**src/rtl/unary_stream_encoder.sv**
```systemverilog
// -----------------------------------------------------------------------------
// unary_stream_encoder
//
// Turns a binary magnitude into an evenly spread unary bitstream of exactly
// INPUT_WIDTH bits. A Bresenham-style error accumulator places the ones so that
// every prefix of the stream is the closest integer approximation of the final
// ratio value/INPUT_WIDTH. Online consumers therefore get tight early bounds.
//
// Ports:
//   clk       in   rising-edge clock
//   reset     in   asynchronous, active-low reset
//   in_valid  in   value is presented for loading
//   value     in   number of ones to emit (clamped to INPUT_WIDTH)
//   in_ready  out  high only while idle; load on in_valid && in_ready
//   hold      in   pauses emission while high (ignored when idle)
//   y         out  current stream bit, 0 whenever valid is 0
//   valid     out  y carries a stream bit this cycle
//   done      out  one-cycle pulse together with the last bit
//   busy      out  high while a stream is running
// -----------------------------------------------------------------------------
module unary_stream_encoder #(
    parameter int INPUT_WIDTH = 32,
    parameter int COUNT_WIDTH = $clog2(INPUT_WIDTH + 1)
) (
    input  logic                   clk,
    input  logic                   reset,
    input  logic                   in_valid,
    input  logic [COUNT_WIDTH-1:0] value,
    output logic                   in_ready,
    input  logic                   hold,
    output logic                   y,
    output logic                   valid,
    output logic                   done,
    output logic                   busy
);

    typedef enum logic {
        IDLE = 1'b0,
        RUN  = 1'b1
    } state_t;

    // Constants sized to the datapaths they are compared against.
    localparam logic [COUNT_WIDTH-1:0] V_MAX     = COUNT_WIDTH'(INPUT_WIDTH);
    localparam logic [COUNT_WIDTH-1:0] LAST_BIT  = COUNT_WIDTH'(INPUT_WIDTH - 1);
    localparam logic [COUNT_WIDTH:0]   FULL      = (COUNT_WIDTH + 1)'(INPUT_WIDTH);
    localparam logic [COUNT_WIDTH:0]   ACC_START = (COUNT_WIDTH + 1)'(INPUT_WIDTH / 2);

    state_t                 state_q,     state_d;
    logic [COUNT_WIDTH-1:0] v_reg_q,     v_reg_d;
    logic [COUNT_WIDTH:0]   acc_q,       acc_d;
    logic [COUNT_WIDTH-1:0] bit_count_q, bit_count_d;
    logic                   y_q,         y_d;
    logic                   valid_q,     valid_d;
    logic                   done_q,      done_d;
    logic                   busy_q,      busy_d;
    logic                   in_ready_q,  in_ready_d;

    // acc stays below INPUT_WIDTH and v_reg is at most INPUT_WIDTH, so the sum
    // is below 2*INPUT_WIDTH and fits in COUNT_WIDTH+1 bits.
    logic [COUNT_WIDTH:0]   sum;

    always_comb begin
        state_d     = state_q;
        v_reg_d     = v_reg_q;
        acc_d       = acc_q;
        bit_count_d = bit_count_q;
        y_d         = 1'b0;
        valid_d     = 1'b0;
        done_d      = 1'b0;
        sum         = acc_q + {1'b0, v_reg_q};

        case (state_q)
            IDLE: begin
                if (in_valid) begin
                    v_reg_d     = (value > V_MAX) ? V_MAX : value;
                    // Starting at half scale centres the rounding of every prefix.
                    acc_d       = ACC_START;
                    bit_count_d = '0;
                    state_d     = RUN;
                end
            end
            RUN: begin
                // While held, the accumulator and count are frozen so the
                // stream resumes exactly where it paused.
                if (!hold) begin
                    if (sum >= FULL) begin
                        y_d   = 1'b1;
                        acc_d = sum - FULL;
                    end else begin
                        y_d   = 1'b0;
                        acc_d = sum;
                    end
                    valid_d     = 1'b1;
                    bit_count_d = bit_count_q + 1'b1;
                    if (bit_count_q == LAST_BIT) begin
                        done_d  = 1'b1;
                        state_d = IDLE;
                    end
                end
            end
            default: state_d = IDLE;
        endcase

        // Handshake/status outputs follow the next state so they change on
        // the same edge as the transition.
        in_ready_d = (state_d == IDLE);
        busy_d     = (state_d == RUN);
    end

    always_ff @(posedge clk or negedge reset) begin
        if (!reset) begin
            state_q     <= IDLE;
            v_reg_q     <= '0;
            acc_q       <= '0;
            bit_count_q <= '0;
            y_q         <= 1'b0;
            valid_q     <= 1'b0;
            done_q      <= 1'b0;
            busy_q      <= 1'b0;
            in_ready_q  <= 1'b1;
        end else begin
            state_q     <= state_d;
            v_reg_q     <= v_reg_d;
            acc_q       <= acc_d;
            bit_count_q <= bit_count_d;
            y_q         <= y_d;
            valid_q     <= valid_d;
            done_q      <= done_d;
            busy_q      <= busy_d;
            in_ready_q  <= in_ready_d;
        end
    end

    assign y        = y_q;
    assign valid    = valid_q;
    assign done     = done_q;
    assign busy     = busy_q;
    assign in_ready = in_ready_q;

endmodule

```
**config.mk**
```make
export PLATFORM = asap7
export DESIGN_NAME = unary_stream_encoder
export DESIGN_NICKNAME = d
export VERILOG_FILES = /design/src/rtl/unary_stream_encoder.sv
export SDC_FILE = /design/constraint.sdc
export NUM_CORES = 1
export LEC_CHECK = 0
export ABC_AREA = 1
export BUFFER_PORTS_ARGS = -buffer_cell BUFx2_ASAP7_75t_R
export CAP_MARGIN = 20
export CORE_AREA = 1 1 8 8.2
export CORNER = TC
export DETAILED_ROUTE_END_ITERATION = 10
export DIE_AREA = 0 0 9 9.2
export SKIP_CTS_REPAIR_TIMING = 1
export SLEW_MARGIN = 0
export SYNTH_ARGS = -nofsm -noshare
export SYNTH_HDL_FRONTEND = slang
export SYNTH_SLANG_ARGS = --single-unit
```
**constraint.sdc**
```tcl
# times in ps, capacitances in fF
create_clock -name clk -period 300 [get_ports clk]
set_clock_uncertainty 20 [all_clocks]
set_input_delay 75 -clock clk [delete_from_list [all_inputs] [get_ports clk]]
set_output_delay 75 -clock clk [all_outputs]
set_load 3 [all_outputs]
```
**asap7_excerpts/config.mk**
```make
# Excerpt of asap7/config.mk
# The design's config.mk overrides what is set with ?=.
export DONT_USE_CELLS          = *x1p*_ASAP7* *xp*_ASAP7*
export DONT_USE_CELLS          += SDF* ICG*
export IO_PLACER_H             ?= M4
export IO_PLACER_V             ?= M5
export PLACE_DENSITY ?= 0.60
export MIN_ROUTING_LAYER       ?= M2
export MIN_CLK_ROUTING_LAYER   ?= M4
export MAX_ROUTING_LAYER       ?= M7
```
**asap7_excerpts/tech.lef**
```lef
# Excerpt of asap7/lef/asap7_tech_1x_201209.lef
LAYER M2
  TYPE ROUTING ;
  DIRECTION HORIZONTAL ;
  WIDTH 0.018 ;
  PITCH 0.045 0.036 ;
END M2
LAYER M3
  TYPE ROUTING ;
  DIRECTION VERTICAL ;
  PITCH 0.036 ;
  WIDTH 0.018 ;
END M3
LAYER M4
  TYPE ROUTING ;
  DIRECTION HORIZONTAL ;
  PITCH 0.048 ;
  WIDTH 0.024 ;
END M4
LAYER M5
  TYPE ROUTING ;
  DIRECTION VERTICAL ;
  PITCH 0.048 ;
  WIDTH 0.024 ;
END M5
LAYER M6
  TYPE ROUTING ;
  DIRECTION HORIZONTAL ;
  PITCH 0.064 ;
  WIDTH 0.032 ;
END M6
LAYER M7
  TYPE ROUTING ;
  DIRECTION VERTICAL ;
  PITCH 0.064 ;
  WIDTH 0.032 ;
  TYPE ROUTING ;
  DIRECTION VERTICAL ;
END M7
# Excerpt of asap7/lef/asap7sc7p5t_28_R_1x_220121a.lef
SITE asap7sc7p5t
  CLASS CORE ;
  SIZE 0.054 BY 0.270 ;
END asap7sc7p5t
```
**asap7_excerpts/setRC.tcl**
```tcl
# Excerpt of asap7/setRC.tcl
# kohm/um and fF/um, for estimates until the routed wires are extracted.
set_layer_rc -layer M2 -resistance 4.62311E-02 -capacitance 1.84542E-01
set_layer_rc -layer M3 -resistance 3.63251E-02 -capacitance 1.53955E-01
set_layer_rc -layer M4 -resistance 2.03083E-02 -capacitance 1.89434E-01
set_layer_rc -layer M5 -resistance 1.93005E-02 -capacitance 1.71593E-01
set_layer_rc -layer M6 -resistance 1.18619E-02 -capacitance 1.76146E-01
set_layer_rc -layer M7 -resistance 1.25311E-02 -capacitance 1.47030E-01
set_wire_rc -signal -resistance 3.23151E-02 -capacitance 1.73323E-01
set_wire_rc -clock -resistance 5.13971E-02 -capacitance 1.44549E-01
```
**asap7_excerpts/cells.lib**
```liberty
/* An excerpt, not the whole library; the values are those that the flow read. Cells: for some kinds
   of gate, the type with the most instances after synthesis of run 1. Some cells of the worst setup
   path after synthesis of run 1 are included. Some of that path's arcs have their delay table, in
   full. Of an arc's conditions, only those that set its delay on the path are kept. All files have
   the units and conditions of the first. Other cells, attributes and tables are omitted. */
/* asap7/lib/NLDM/asap7sc7p5t_INVBUF_RVT_TT_nldm_220122.lib.gz */
library (asap7sc7p5t_INVBUF_RVT_TT_nldm_211120) {
  delay_model : table_lookup;
  capacitive_load_unit (1,ff);
  leakage_power_unit : "1pW";
  time_unit : "1ps";
  voltage_unit : "1V";
  nom_temperature : 25;
  nom_voltage : 0.7;
  operating_conditions (PVT_0P7V_25C) {
    process : 1;
    temperature : 25;
    voltage : 0.7;
  }
  cell (INVx1_ASAP7_75t_R) {
    area : 0.04374;
    leakage_power () {
      value : 51.1588;
    }
    pin (Y) {
      direction : output;
      function : "!A";
    }
    pin (A) {
      direction : input;
      capacitance : 0.619928;
    }
  }
}
/* asap7/lib/NLDM/asap7sc7p5t_SEQ_RVT_TT_nldm_220123.lib */
library (asap7sc7p5t_SEQ_RVT_TT_nldm_220123) {
  lu_table_template (delay_template_7x7) {
    variable_1 : input_net_transition;
    variable_2 : total_output_net_capacitance;
  }
  cell (DFFASRHQNx1_ASAP7_75t_R) {
    area : 0.37908;
    leakage_power () {
      value : 288.555;
    }
    pin (QN) {
      direction : output;
      function : "IQN";
      timing () {
        related_pin : "CLK";
        timing_sense : non_unate;
        timing_type : rising_edge;
        cell_rise (delay_template_7x7) {
          index_1 ("5, 10, 20, 40, 80, 160, 320");
          index_2 ("0.72, 1.44, 2.88, 5.76, 11.52, 23.04, 46.08");
          values ( \
            "51.286, 56.4726, 65.0016, 79.1087, 103.387, 149.391, 240.437", \
            "53.0107, 58.1956, 66.7304, 80.8384, 105.117, 151.12, 242.151", \
            "56.3661, 61.5683, 70.0939, 84.197, 108.496, 154.343, 245.679", \
            "61.9452, 67.1315, 75.668, 89.7751, 114.05, 160.054, 251.087", \
            "69.8395, 75.034, 83.5705, 97.6775, 121.97, 167.944, 259.157", \
            "80.5917, 85.7686, 94.3048, 108.414, 132.658, 178.637, 269.669", \
            "94.6007, 99.7828, 108.309, 122.414, 146.703, 192.672, 283.54" \
          );
        }
      }
    }
    pin (CLK) {
      direction : input;
      capacitance : 0.462899;
    }
    pin (D) {
      direction : input;
      capacitance : 0.561679;
    }
    pin (RESETN) {
      direction : input;
      capacitance : 0.73979;
    }
    pin (SETN) {
      direction : input;
      capacitance : 1.07945;
    }
    ff (IQN,IQNN) {
      clear : "!SETN";
      clocked_on : "CLK";
      next_state : "!D";
      preset : "!RESETN";
    }
  }
}
/* asap7/lib/NLDM/asap7sc7p5t_SIMPLE_RVT_TT_nldm_211120.lib.gz */
library (asap7sc7p5t_SIMPLE_RVT_TT_nldm_211120) {
  lu_table_template (delay_template_7x7_x1) {
    variable_1 : input_net_transition;
    variable_2 : total_output_net_capacitance;
  }
  cell (FAx1_ASAP7_75t_R) {
    area : 0.20412;
    pin (CON) {
      direction : output;
      function : "(!A * !B) + (!A * !CI) + (!B * !CI)";
      timing () {
        related_pin : "CI";
        timing_sense : negative_unate;
        timing_type : combinational;
        when : "(!A * B)";
        cell_rise (delay_template_7x7_x1) {
          index_1 ("5, 10, 20, 40, 80, 160, 320");
          index_2 ("0.72, 1.44, 2.88, 5.76, 11.52, 23.04, 46.08");
          values ( \
            "18.5292, 24.3588, 35.7799, 58.4032, 103.493, 193.529, 373.62", \
            "20.0723, 25.8776, 37.3081, 60.1437, 105.255, 195.299, 375.353", \
            "23.0903, 28.9828, 40.3977, 63.193, 108.287, 198.24, 378.392", \
            "29.4827, 35.5839, 47.0042, 69.6555, 114.823, 204.723, 384.704", \
            "38.4409, 46.6601, 60.2238, 83.0802, 127.573, 217.715, 398.184", \
            "50.8361, 61.5532, 79.7082, 108.747, 155.583, 244.996, 424.536", \
            "67.4513, 81.5754, 105.874, 144.815, 205.82, 300.854, 479.231" \
          );
        }
      }
    }
    pin (SN) {
      direction : output;
      function : "(A * B * !CI) + (A * !B * CI) + (!A * B * CI) + (!A * !B * !CI)";
    }
    pin (A) {
      direction : input;
      capacitance : 1.82696;
    }
    pin (B) {
      direction : input;
      capacitance : 1.99671;
    }
    pin (CI) {
      direction : input;
      capacitance : 1.49446;
    }
  }
  cell (NAND2x1_ASAP7_75t_R) {
    area : 0.08748;
    leakage_power () {
      value : 91.2355;
    }
    pin (Y) {
      direction : output;
      function : "(!A) + (!B)";
      timing () {
        related_pin : "A";
        timing_sense : negative_unate;
        timing_type : combinational;
        cell_rise (delay_template_7x7_x1) {
          index_1 ("5, 10, 20, 40, 80, 160, 320");
          index_2 ("0.72, 1.44, 2.88, 5.76, 11.52, 23.04, 46.08");
          values ( \
            "10.3771, 13.3413, 19.1228, 30.5845, 53.379, 98.8811, 189.833", \
            "12.0925, 15.154, 20.9162, 32.3863, 55.2153, 100.62, 191.583", \
            "15.7507, 18.7545, 24.5881, 36.0576, 58.8838, 104.254, 195.214", \
            "21.3315, 25.3203, 32.1452, 43.7216, 66.2966, 111.945, 202.613", \
            "29.1912, 34.8475, 43.9521, 58.3469, 81.6269, 126.7, 217.199", \
            "40.4332, 48.1528, 60.5689, 80.4883, 110.823, 157.212, 247.532", \
            "57.4361, 67.6185, 84.5849, 111.54, 153.242, 214.379, 309.309" \
          );
        }
      }
    }
    pin (A) {
      direction : input;
      capacitance : 0.990183;
    }
    pin (B) {
      direction : input;
      capacitance : 0.990331;
    }
  }
  cell (NOR2x1_ASAP7_75t_R) {
    area : 0.08748;
    leakage_power () {
      value : 82.0628;
    }
    pin (Y) {
      direction : output;
      function : "(!A * !B)";
    }
    pin (A) {
      direction : input;
      capacitance : 1.00136;
    }
    pin (B) {
      direction : input;
      capacitance : 1.01718;
    }
  }
}
```
; Yosys cells after proc, flatten, opt, wreduce, memory -nomap -nowiden
; Index checks and enable logic that the tools add are counted.
[totals]
ff_bits = 24
latchBits = 0
mem_bits_rw = 0
romBits = 0
inputBits = 10
memories = 0
[classes]
add_sub_neg = 3
n_mul = 0
div = 0
magnitude_cmp = 2
n_eq_ne = 3
shifts = 0
mux = 20
n_bitwise = 2
reduce_logical = 2
[ops]
columns = op, n
row1 = 2-to-1 mux 7 bit, 3
row2 = 2-to-1 mux 6 bit, 3
row3 = one-hot mux 7 bit (2 select lines), 1
row4 = one-hot mux 6 bit (2 select lines), 1
row5 = 2-to-1 mux 1 bit, 11
row6 = adder 7 x 6 -> 7 bit, 1
row7 = >= comparator 7 x 6 -> 1 bit (second input constant), 1
row8 = subtractor 7 x 6 -> 7 bit (second input constant), 1
row9 = adder 6 x 1 -> 6 bit (second input constant), 1
row10 = equality test 6 x 5 -> 1 bit (second input constant), 1
row11 = greater-than comparator 6 bit (second input constant), 1
row12 = inequality test 2 bit (second input constant), 2
row13 = AND reduction 2 bit, 2
row14 = NOT 1 bit, 2
row15 = one-hot mux 1 bit (2 select lines), 1

; Logic depth before layout (Yosys ltp)
; Gate-level depths: netlist of run 1.
[logic_depth]
word_depth = 5
depth_mapped = 8
ltp_nobuf = 7

; Worst setup path after synthesis of run 1
; OpenSTA, ideal clock, no wires.
[synth_timing]
path_type = register to register
startpoint = reg acc_q[0]
endpoint = reg acc_q[4]
setup_ps = 28.3
arrival_ps = 233.0
slack_ps = 18.7
path_stages_with_launch = 8
n_path_buf = 0
cell_sequence = DFFASRHQNx1 NOR2x2 FAx1 INVx1 NAND2x1 OA21x2 XOR2x2 AOI22x1
[synth_via]
elab_chain_cells = 5
[synth_lines]
columns = item, line
row1 = from (decl), 50  ; logic [COUNT_WIDTH:0] acc_q, acc_d;
row2 = from (signal assigned), 114  ; acc_q <= '0;
row3 = from (signal assigned), 124  ; acc_q <= acc_d;
row4 = adder 7 x 6 -> 7 bit (*), 70  ; sum = acc_q + {1'b0, v_reg_q};
row5 = subtractor 7 x 6 -> 7 bit or >= comparator 7 x 6 -> 1 bit (tied branches), "88, 86"
row6 = 2-to-1 mux 7 bit (*), 86  ; if (sum >= FULL) begin
row7 = 2-to-1 mux 7 bit (*), 85  ; if (!hold) begin
row8 = one-hot mux 7 bit (2 select lines) (*), 72  ; case (state_q)
; Every way passes the cells marked *; elsewhere a longest branch is shown, timed or not. The select of a mux whose other input is x is not followed.
; A chain may end at the register's enable or synchronous reset.

; Worst setup path after layout of run 1
[layout_timing]
startpoint = reg v_reg_q[0]
endpoint = reg acc_q[6]
[layout_via]
elab_chain_cells = 5
[layout_lines]
columns = item, line
row1 = from (decl), 49  ; logic [COUNT_WIDTH-1:0] v_reg_q, v_reg_d;
row2 = from (signal assigned), 123  ; v_reg_q <= v_reg_d;
row3 = adder 7 x 6 -> 7 bit (*), 70
row4 = subtractor 7 x 6 -> 7 bit or >= comparator 7 x 6 -> 1 bit (tied branches), "88, 86"
row5 = 2-to-1 mux 7 bit (*), 86
row6 = 2-to-1 mux 7 bit (*), 85
row7 = one-hot mux 7 bit (2 select lines) (*), 72
; Marked as above.

; Cells and area after synthesis of run 1, for the excerpt's cell types
[synth_cells_by_type]
columns = lib_cell, n, area_um2
row1 = INVx1, 29, 1.268
row2 = DFFASRHQNx1, 24, 9.098
row3 = NOR2x1, 14, 1.225
row4 = NAND2x1, 11, 0.962
row5 = FAx1, 1, 0.204
row6 = other types (26), 66, 8.077
row7 = total, 145, 20.835

; Slew, load and delay along the worst setup path after synthesis of run 1
; OpenSTA, ideal clock, no wires.
[synth_launch]
path_type = register to register
launch_clk_at_ps = 0.0
[synth_path_arcs]
columns = lib_cell, pins, edges, input_transition_ps, load_cap_fF, arc_delay_ps
row1 = DFFASRHQNx1, CLK to QN, rise to rise, 0.0, 3.47, 66.2
row2 = NOR2x2, A to Y, rise to fall, 44.2, 3.12, 23.2
row3 = FAx1, CI to CON, fall to rise, 23.8, 1.61, 31.6
row4 = INVx1, A to Y, rise to fall, 49.3, 3.01, 27.1
row5 = NAND2x1, A to Y, fall to rise, 30.8, 1.05, 20.4
row6 = OA21x2, A1 to Y, rise to rise, 21.1, 0.84, 24.6
row7 = XOR2x2, A to Y, rise to fall, 9.9, 1.05, 26.9
row8 = AOI22x1, A1 to Y, fall to rise, 10.6, 0.56, 13.1
[synth_path_end]
arrival_ps = 233.0
t_required_ps = 251.7
slack_ps = 18.7

==> results.py, run 1 <==
metrics = {
    "cts": {
        "clock_sinks": 24,
        "cts_tree": "built",
        "htree_levels": 1,
        "clockRootBuffer": "BUFx2",
        "cts_buffer_depth": 2,
        "clk_pin_slew_worst_paths_ps": 43,
        "insertion_delay_ps": 50,
        "cts_made_buffers": 3,
    },
    "layout": {
        "layout_common_cells": "INVx1 (29), DFFASRHQNx1 (24), TIEHIx1 (24)",
        "drive_above_1_share_pct": 24.73,
        "fin_cells": 238,
        "final_common_cell": "INVx1",
        "final.fill_count": 251,
        "final_area_um2": 24.58,
        "diodes": 0,
        "fin_nets": 198,
        "area_growth_pct": 17.98,
    },
    "placed_design": {
        "placed_cells": 234,
        "dpl-instance-area_um2": 24.29,
        "dp_hpwl_um": 247.5,
        "io_buffers": 14,
        "globalplace.congestion": 0.4989,
    },
    "route": {
        "routed_wl_um": 314,
        "drc": 0,
        "vias_per_cell": 5.315,
        "m2_length_um": 131,
        "m4_length_um": 24,
        "wl_per_cell_um": 1.319,
        "drt-pass1-iter-count": 2,
        "ant_nets": 0,
        "wl_m3_um": 151,
        "vias": 1265,
        "drtIter0Drc": 8,
    },
    "global_routing": {
        "grt_max_degree": 25,
        "overflow": 0,
        "grt_use_total_pct": 4.870,
        "grt_pass1_vias": 1187,
        "grt_pass1_wl_um": 515,
    },
    "pwr": {
        "power_density_nw_per_um2": 11790,
        "power.leakage_nw": 17.15,
        "ir_drop_mv": 2.083,
    },
    "setup_path": {
        "startpoint_type": "flip-flop",
        "crit_slowest_cell": "DFFASRHQNx1",
        "path_delay_family": "flip-flops",
        "cp_max_fo": 3,
        "worstPathCellList": "NOR2x2 -> FAx1 -> INVx1 -> BUFx3 -> NAND3x1 -> AOI21x1 -> NOR2x1 -> OAI21x1",
        "worst_ep_arrival_time_ps": 291,
        "cp-end-kind": "flip-flop",
        "required_ps": 312,
        "max_stage_delay_ps": 83,
        "path_class": "reg2reg",
        "worst-path-buf-inv": 2,
        "timing.reg2reg.setup_slack_ps": 21,
    },
    "synthesis": {
        "netlist_instances": 145,
        "ys_types": 31,
        "avgSynthCellArea_um2": 0.1437,
        "synth.ff_latch_count": 24,
        "yosys_warnings": 1,
        "syn_area_um2": 20.84,
        "ys_seq_area_share_pct": 43.67,
    },
    "flow_run": {
        "maxCapViolations": 0,
    },
    "hold_path": {
        "hold_class": "in2async",
    },
    "timing": {
        "finalSetupViolCount": 0,
        "hold_viol": 0,
        "slew_violations": 0,
        "worst_pin_slew_ps": 108.7,
        "rsz0062_at_grt": "false",
        "maxSlewHeadroom_pct": 66.04,
        "final.period_utilization_pct": 92.88,
        "min_period_ps": 278.6,
        "fin_setup_tns_ps": 0,
        "achievable-frequency_mhz": 3589,
    },
    "floorplanning": {
        "die_w_um": 9,
        "start_util_pct": 42.61,
        "die_h_um": 9.200,
        "io_pins": 15,
        "die-area_um2": 82.80,
        "core_area_um2": 48.90,
        "rows": 26,
    },
    "status": {
        "status": "completed",
    },
}
-- sequential cells by signal, summed over array words and instances, names as in the netlist --
| signal | cells |
|---|---|
| y | 1 |
| in_ready | 1 |
| done | 1 |
| acc_q | 7 |
| valid | 1 |
| bit_count_q | 6 |
| v_reg_q | 6 |
| busy | 1 |
-- per-stage QoR --
stage | hold slack (ps) | worst slack (ps) | utilization, % | total power [W]
after floorplan | 28.33 | 18.72 | - | 0.0002382
after global placement | 50.61 | 25.25 | 49.67 | 0.0002501
after detailed placement | 51.92 | 22.27 | 49.67 | 0.0002517
after CTS | 13.53 | 19.86 | 50.27 | 0.0002921
after global routing | 12.46 | 9.865 | 50.27 | 0.0003018
final | 12.16 | 21.36 | 50.27 | 0.0002899
-- cell families (layout without fill, tap and decap cells) --
group,after synthesis,count (layout),synth area share [%]
XOR/XNOR,9,9,6.998
AND/OR/NAND/NOR,40,40,19.38
other,1,24,0.2099
adder cells (fa/ha/maj),1,1,0.9797
AO/OA/AOI/OAI,36,36,20.43
buffers and inverters,34,52,8.328
flip-flops,24,24,43.67
-- Yosys cell counts --
| cell type | number | area (um2) |
|---|---|---|
| OAI21x1 | 8 | 0.9331 |
| OA21x2 | 2 | 0.2041 |
| BUFx5 | 1 | 0.1166 |
| NAND3x1 | 1 | 0.1604 |
| XOR2x2 | 4 | 0.6415 |
| XOR2x1 | 1 | 0.1750 |
| AOI22x1 | 1 | 0.1458 |
| AO32x1 | 6 | 0.6998 |
| AND3x4 | 1 | 0.2041 |
| OR3x1 | 1 | 0.08748 |
| OR2x2 | 2 | 0.1750 |
| TIEHIx1 | 1 | 0.04374 |
| AOI211x1 | 2 | 0.3499 |
| AO21x1 | 4 | 0.3499 |
| DFFASRHQNx1 | 24 | 9.098 |
| BUFx6f | 1 | 0.1458 |
| NAND2x1 | 11 | 0.9623 |
| AO21x2 | 2 | 0.2041 |
| AND3x1 | 2 | 0.1750 |
| NAND2x2 | 2 | 0.2916 |
| AOI21x1 | 5 | 0.5832 |
| AND2x4 | 1 | 0.1458 |
| AO22x1 | 6 | 0.7873 |
| NOR2x1 | 14 | 1.225 |
| INVx2 | 2 | 0.1166 |
| AND2x2 | 2 | 0.1750 |
| FAx1 | 1 | 0.2041 |
| XNOR2x2 | 4 | 0.6415 |
| INVx1 | 29 | 1.268 |
| NOR2x2 | 3 | 0.4374 |
| INVx4 | 1 | 0.08748 |
-- path summary, 6_finish.rpt --
path	from	to	cells past startpoint
min in group clk	value[0]	v_reg_q[0]	2
min	reset	acc_q[4]	1
max in group asynchronous	reset	in_ready	1
max reg2reg	v_reg_q[0]	acc_q[6]	8
max	v_reg_q[0]	acc_q[6]	8
min reg2reg	acc_q[4]	acc_q[4]	1
-- routing by layer --
metal | global-route usage [%] | share of wire, % | vias to the layer above
M7 | 0 | 0 | -
M6 | 0 | 0 | 0
M5 | 1.575 | 2.2 | 0
M4 | 1.633 | 7.6 | 7
M3 | 9.577 | 48 | 53
M2 | 11.02 | 42 | 689
M1 | - | - | 516
-- cell type report --
class	instances	area, um2	share of cell area, %
tie cells	24	1.050	4.270
clock buffers	3	0.2187	0.8897
repair buffers	16	1.196	4.864
clock inverters	1	0.07290	0.2966
well taps	52	1.516	6.168
flip-flops and latches	24	9.098	37.01
multi-input cells	86	9.958	40.51
inverters	32	1.473	5.991
-- power by group --
| part | internal (W) | switching (W) | total, W |
|---|---|---|---|
| sequential | 0.000103 | 0.0000253 | 0.000128 |
| combinational | 0.0000567 | 0.0000638 | 0.000120 |
| clock | 0.0000119 | 0.0000297 | 0.0000415 |
Note: power is estimated with default switching activity, not from simulation.
==> inputs of run 2 (changes only) <==
--- a/config.mk
+++ b/config.mk
@@ -12,6 +12,8 @@
 export CORNER = TC
 export DETAILED_ROUTE_END_ITERATION = 10
 export DIE_AREA = 0 0 9 9.2
+export GPL_TIMING_DRIVEN = 1
+export REMOVE_ABC_BUFFERS = 1
 export SKIP_CTS_REPAIR_TIMING = 1
 export SLEW_MARGIN = 0
 export SYNTH_ARGS = -nofsm -noshare
==> run 2 against run 1 <==
Total power increased by 3.1%. Utilization increased by 0.39 points. Fmax decreased by 1.5%. Global-route usage increased by 0.51 points. Design area increased by 0.77%. Via count increased by 4.8%. Worst setup slack got worse by 4.2 ps. Critical endpoint unchanged.
==> results.py, run 2 (same netlist as run 1, synthesis figures left out) <==
metrics = {
    "status": {
        "status": "completed",
    },
    "cts": {
        "insertion_delay_ps": 50,
        "clock_sinks": 24,
        "clockRootBuffer": "BUFx2",
        "htree_levels": 1,
        "cts_buffer_depth": 2,
        "cts_made_buffers": 3,
        "cts_tree": "built",
        "clk_pin_slew_worst_paths_ps": 43,
    },
    "route": {
        "wl_per_cell_um": 1.372,
        "vias_per_cell": 5.548,
        "wl_m3_um": 170,
        "vias": 1326,
        "m4_length_um": 19,
        "drtIter0Drc": 23,
        "drc": 0,
        "drt-pass1-iter-count": 2,
        "routed_wl_um": 328,
        "ant_nets": 0,
        "m2_length_um": 121,
    },
    "pwr": {
        "power.leakage_nw": 17.42,
        "ir_drop_mv": 2.386,
        "finalPower_w": 0.0002990,
        "power_density_nw_per_um2": 12070,
    },
    "floorplanning": {
        "start_util_pct": 42.61,
        "die_w_um": 9,
        "die-area_um2": 82.80,
        "rows": 26,
        "die_h_um": 9.200,
        "core_area_um2": 48.90,
        "io_pins": 15,
    },
    "layout": {
        "final_common_cell": "INVx1",
        "largestRegisters": "acc_q (7), bit_count_q (6), v_reg_q (6)",
        "final_area_um2": 24.77,
        "drive_above_1_share_pct": 25.13,
        "diodes": 0,
        "layout_common_cells": "INVx1 (29), DFFASRHQNx1 (24), TIEHIx1 (24)",
        "regMostFlops": "acc_q",
        "largest_reg_flops": 7,
        "area_growth_pct": 18.89,
        "fin_nets": 199,
    },
    "setup_path": {
        "required_ps": 311,
        "path_class": "reg2reg",
        "reg2reg_to": "acc_q[6]",
        "worstPathCellList": "NOR2x2 -> FAx1 -> INVx1 -> BUFx3 -> NAND3x1 -> AOI21x1 -> NOR2x1 -> OAI21x1",
        "r2r_cells": 8,
        "max_stage_delay_ps": 83,
        "r2r_start": "v_reg_q[0]",
        "worst_ep_arrival_time_ps": 294,
        "cp-end-kind": "flip-flop",
        "worst-path-buf-inv": 2,
        "crit_slowest_cell": "DFFASRHQNx1",
        "startpoint_type": "flip-flop",
        "path_delay_family": "flip-flops",
        "cp_max_fo": 3,
        "timing.reg2reg.setup_slack_ps": 17,
    },
    "global_routing": {
        "grt_use_total_pct": 5.375,
        "overflow": 0,
        "grt_max_degree": 25,
        "grt_pass1_vias": 1300,
        "grt_pass1_wl_um": 567,
    },
    "timing": {
        "achievable-frequency_mhz": 3536,
        "slew_violations": 0,
        "maxSlewHeadroom_pct": 66.08,
        "finalSetupViolCount": 0,
        "hold_viol": 0,
        "worst_pin_slew_ps": 108.5,
        "final.period_utilization_pct": 94.27,
        "fin_setup_tns_ps": 0,
        "min_period_ps": 282.8,
        "rsz0062_at_grt": "false",
    },
    "flow_run": {
        "maxCapViolations": 0,
    },
    "placed_design": {
        "io_buffers": 14,
        "dp_hpwl_um": 255.9,
        "dpl-instance-area_um2": 24.38,
        "globalplace.congestion": 0.4947,
    },
    "hold_path": {
        "hold_class": "in2async",
    },
}
-- run 2: cell types whose count changed in the layout (fill, tap and decap cells not counted), sizes merged --
cell  change
INV       -1
BUF       +2
-- run 2: worst max path at each step --
| stage | startpoint | endpoint | slack (ps) | cells past startpoint |
|---|---|---|---|---|
| floorplan | acc_q[0] | acc_q[4] | 22 | 7 |
| global placement | acc_q[0] | acc_q[4] | 25 | 7 |
| detailed placement | v_reg_q[0] | acc_q[4] | 20 | 7 |
| CTS | v_reg_q[0] | acc_q[6] | 17 | 8 |
| global route | v_reg_q[0] | acc_q[6] | 8 | 8 |
| finish | v_reg_q[0] | acc_q[6] | 17 | 8 |
-- run 2: worst register-to-register path: stages (launching register included) --
cell and delay, ps:
DFFASRHQNx1 83, NOR2x2 23, FAx1 28, INVx1 22, BUFx3 23, NAND3x1 12, AOI21x1 19, NOR2x1 18
OAI21x1 14
-- run 2: layout make-up --
type,count,area (um2)
clock buffer,4,0.3937
multi-input combinational,86,9.958
inverter,32,1.473
sequential,24,9.098
fill,276,24.13
tap,52,1.516
tie,24,1.050
timing repair buffer,17,1.283
-- run 2: report_power, final --
group / internal, W / switching, W / leakage (nW)
sequential: 0.000103 / 0.0000255 / 3.83
clock: 0.0000215 / 0.0000286 / 0.443
combinational: 0.0000570 / 0.0000638 / 13.1
-- run 2: layer usage --
layer / vias up / part of all wire (%) / track usage [%]
M7: - / 0 / 0
M6: 0 / 0 / 0
M5: 0 / 4.9 / 2.439
M4: 16 / 5.8 / 1.276
M3: 49 / 52 / 11.30
M2: 742 / 37 / 11.11
M1: 519 / - / -
-- run 2: through the flow --
stage                     utilization [%]  std cells  setup WS [ps]  hold slack (ps)
after floorplan                         -        166          21.54            28.33
after global placement              49.85        235          24.79            51.48
after detailed placement            49.85        235          19.72            51.63
after CTS                           50.66        239          16.83            14.05
after global routing                50.66        239          8.146            12.19
final                               50.66        239          17.20            13.28
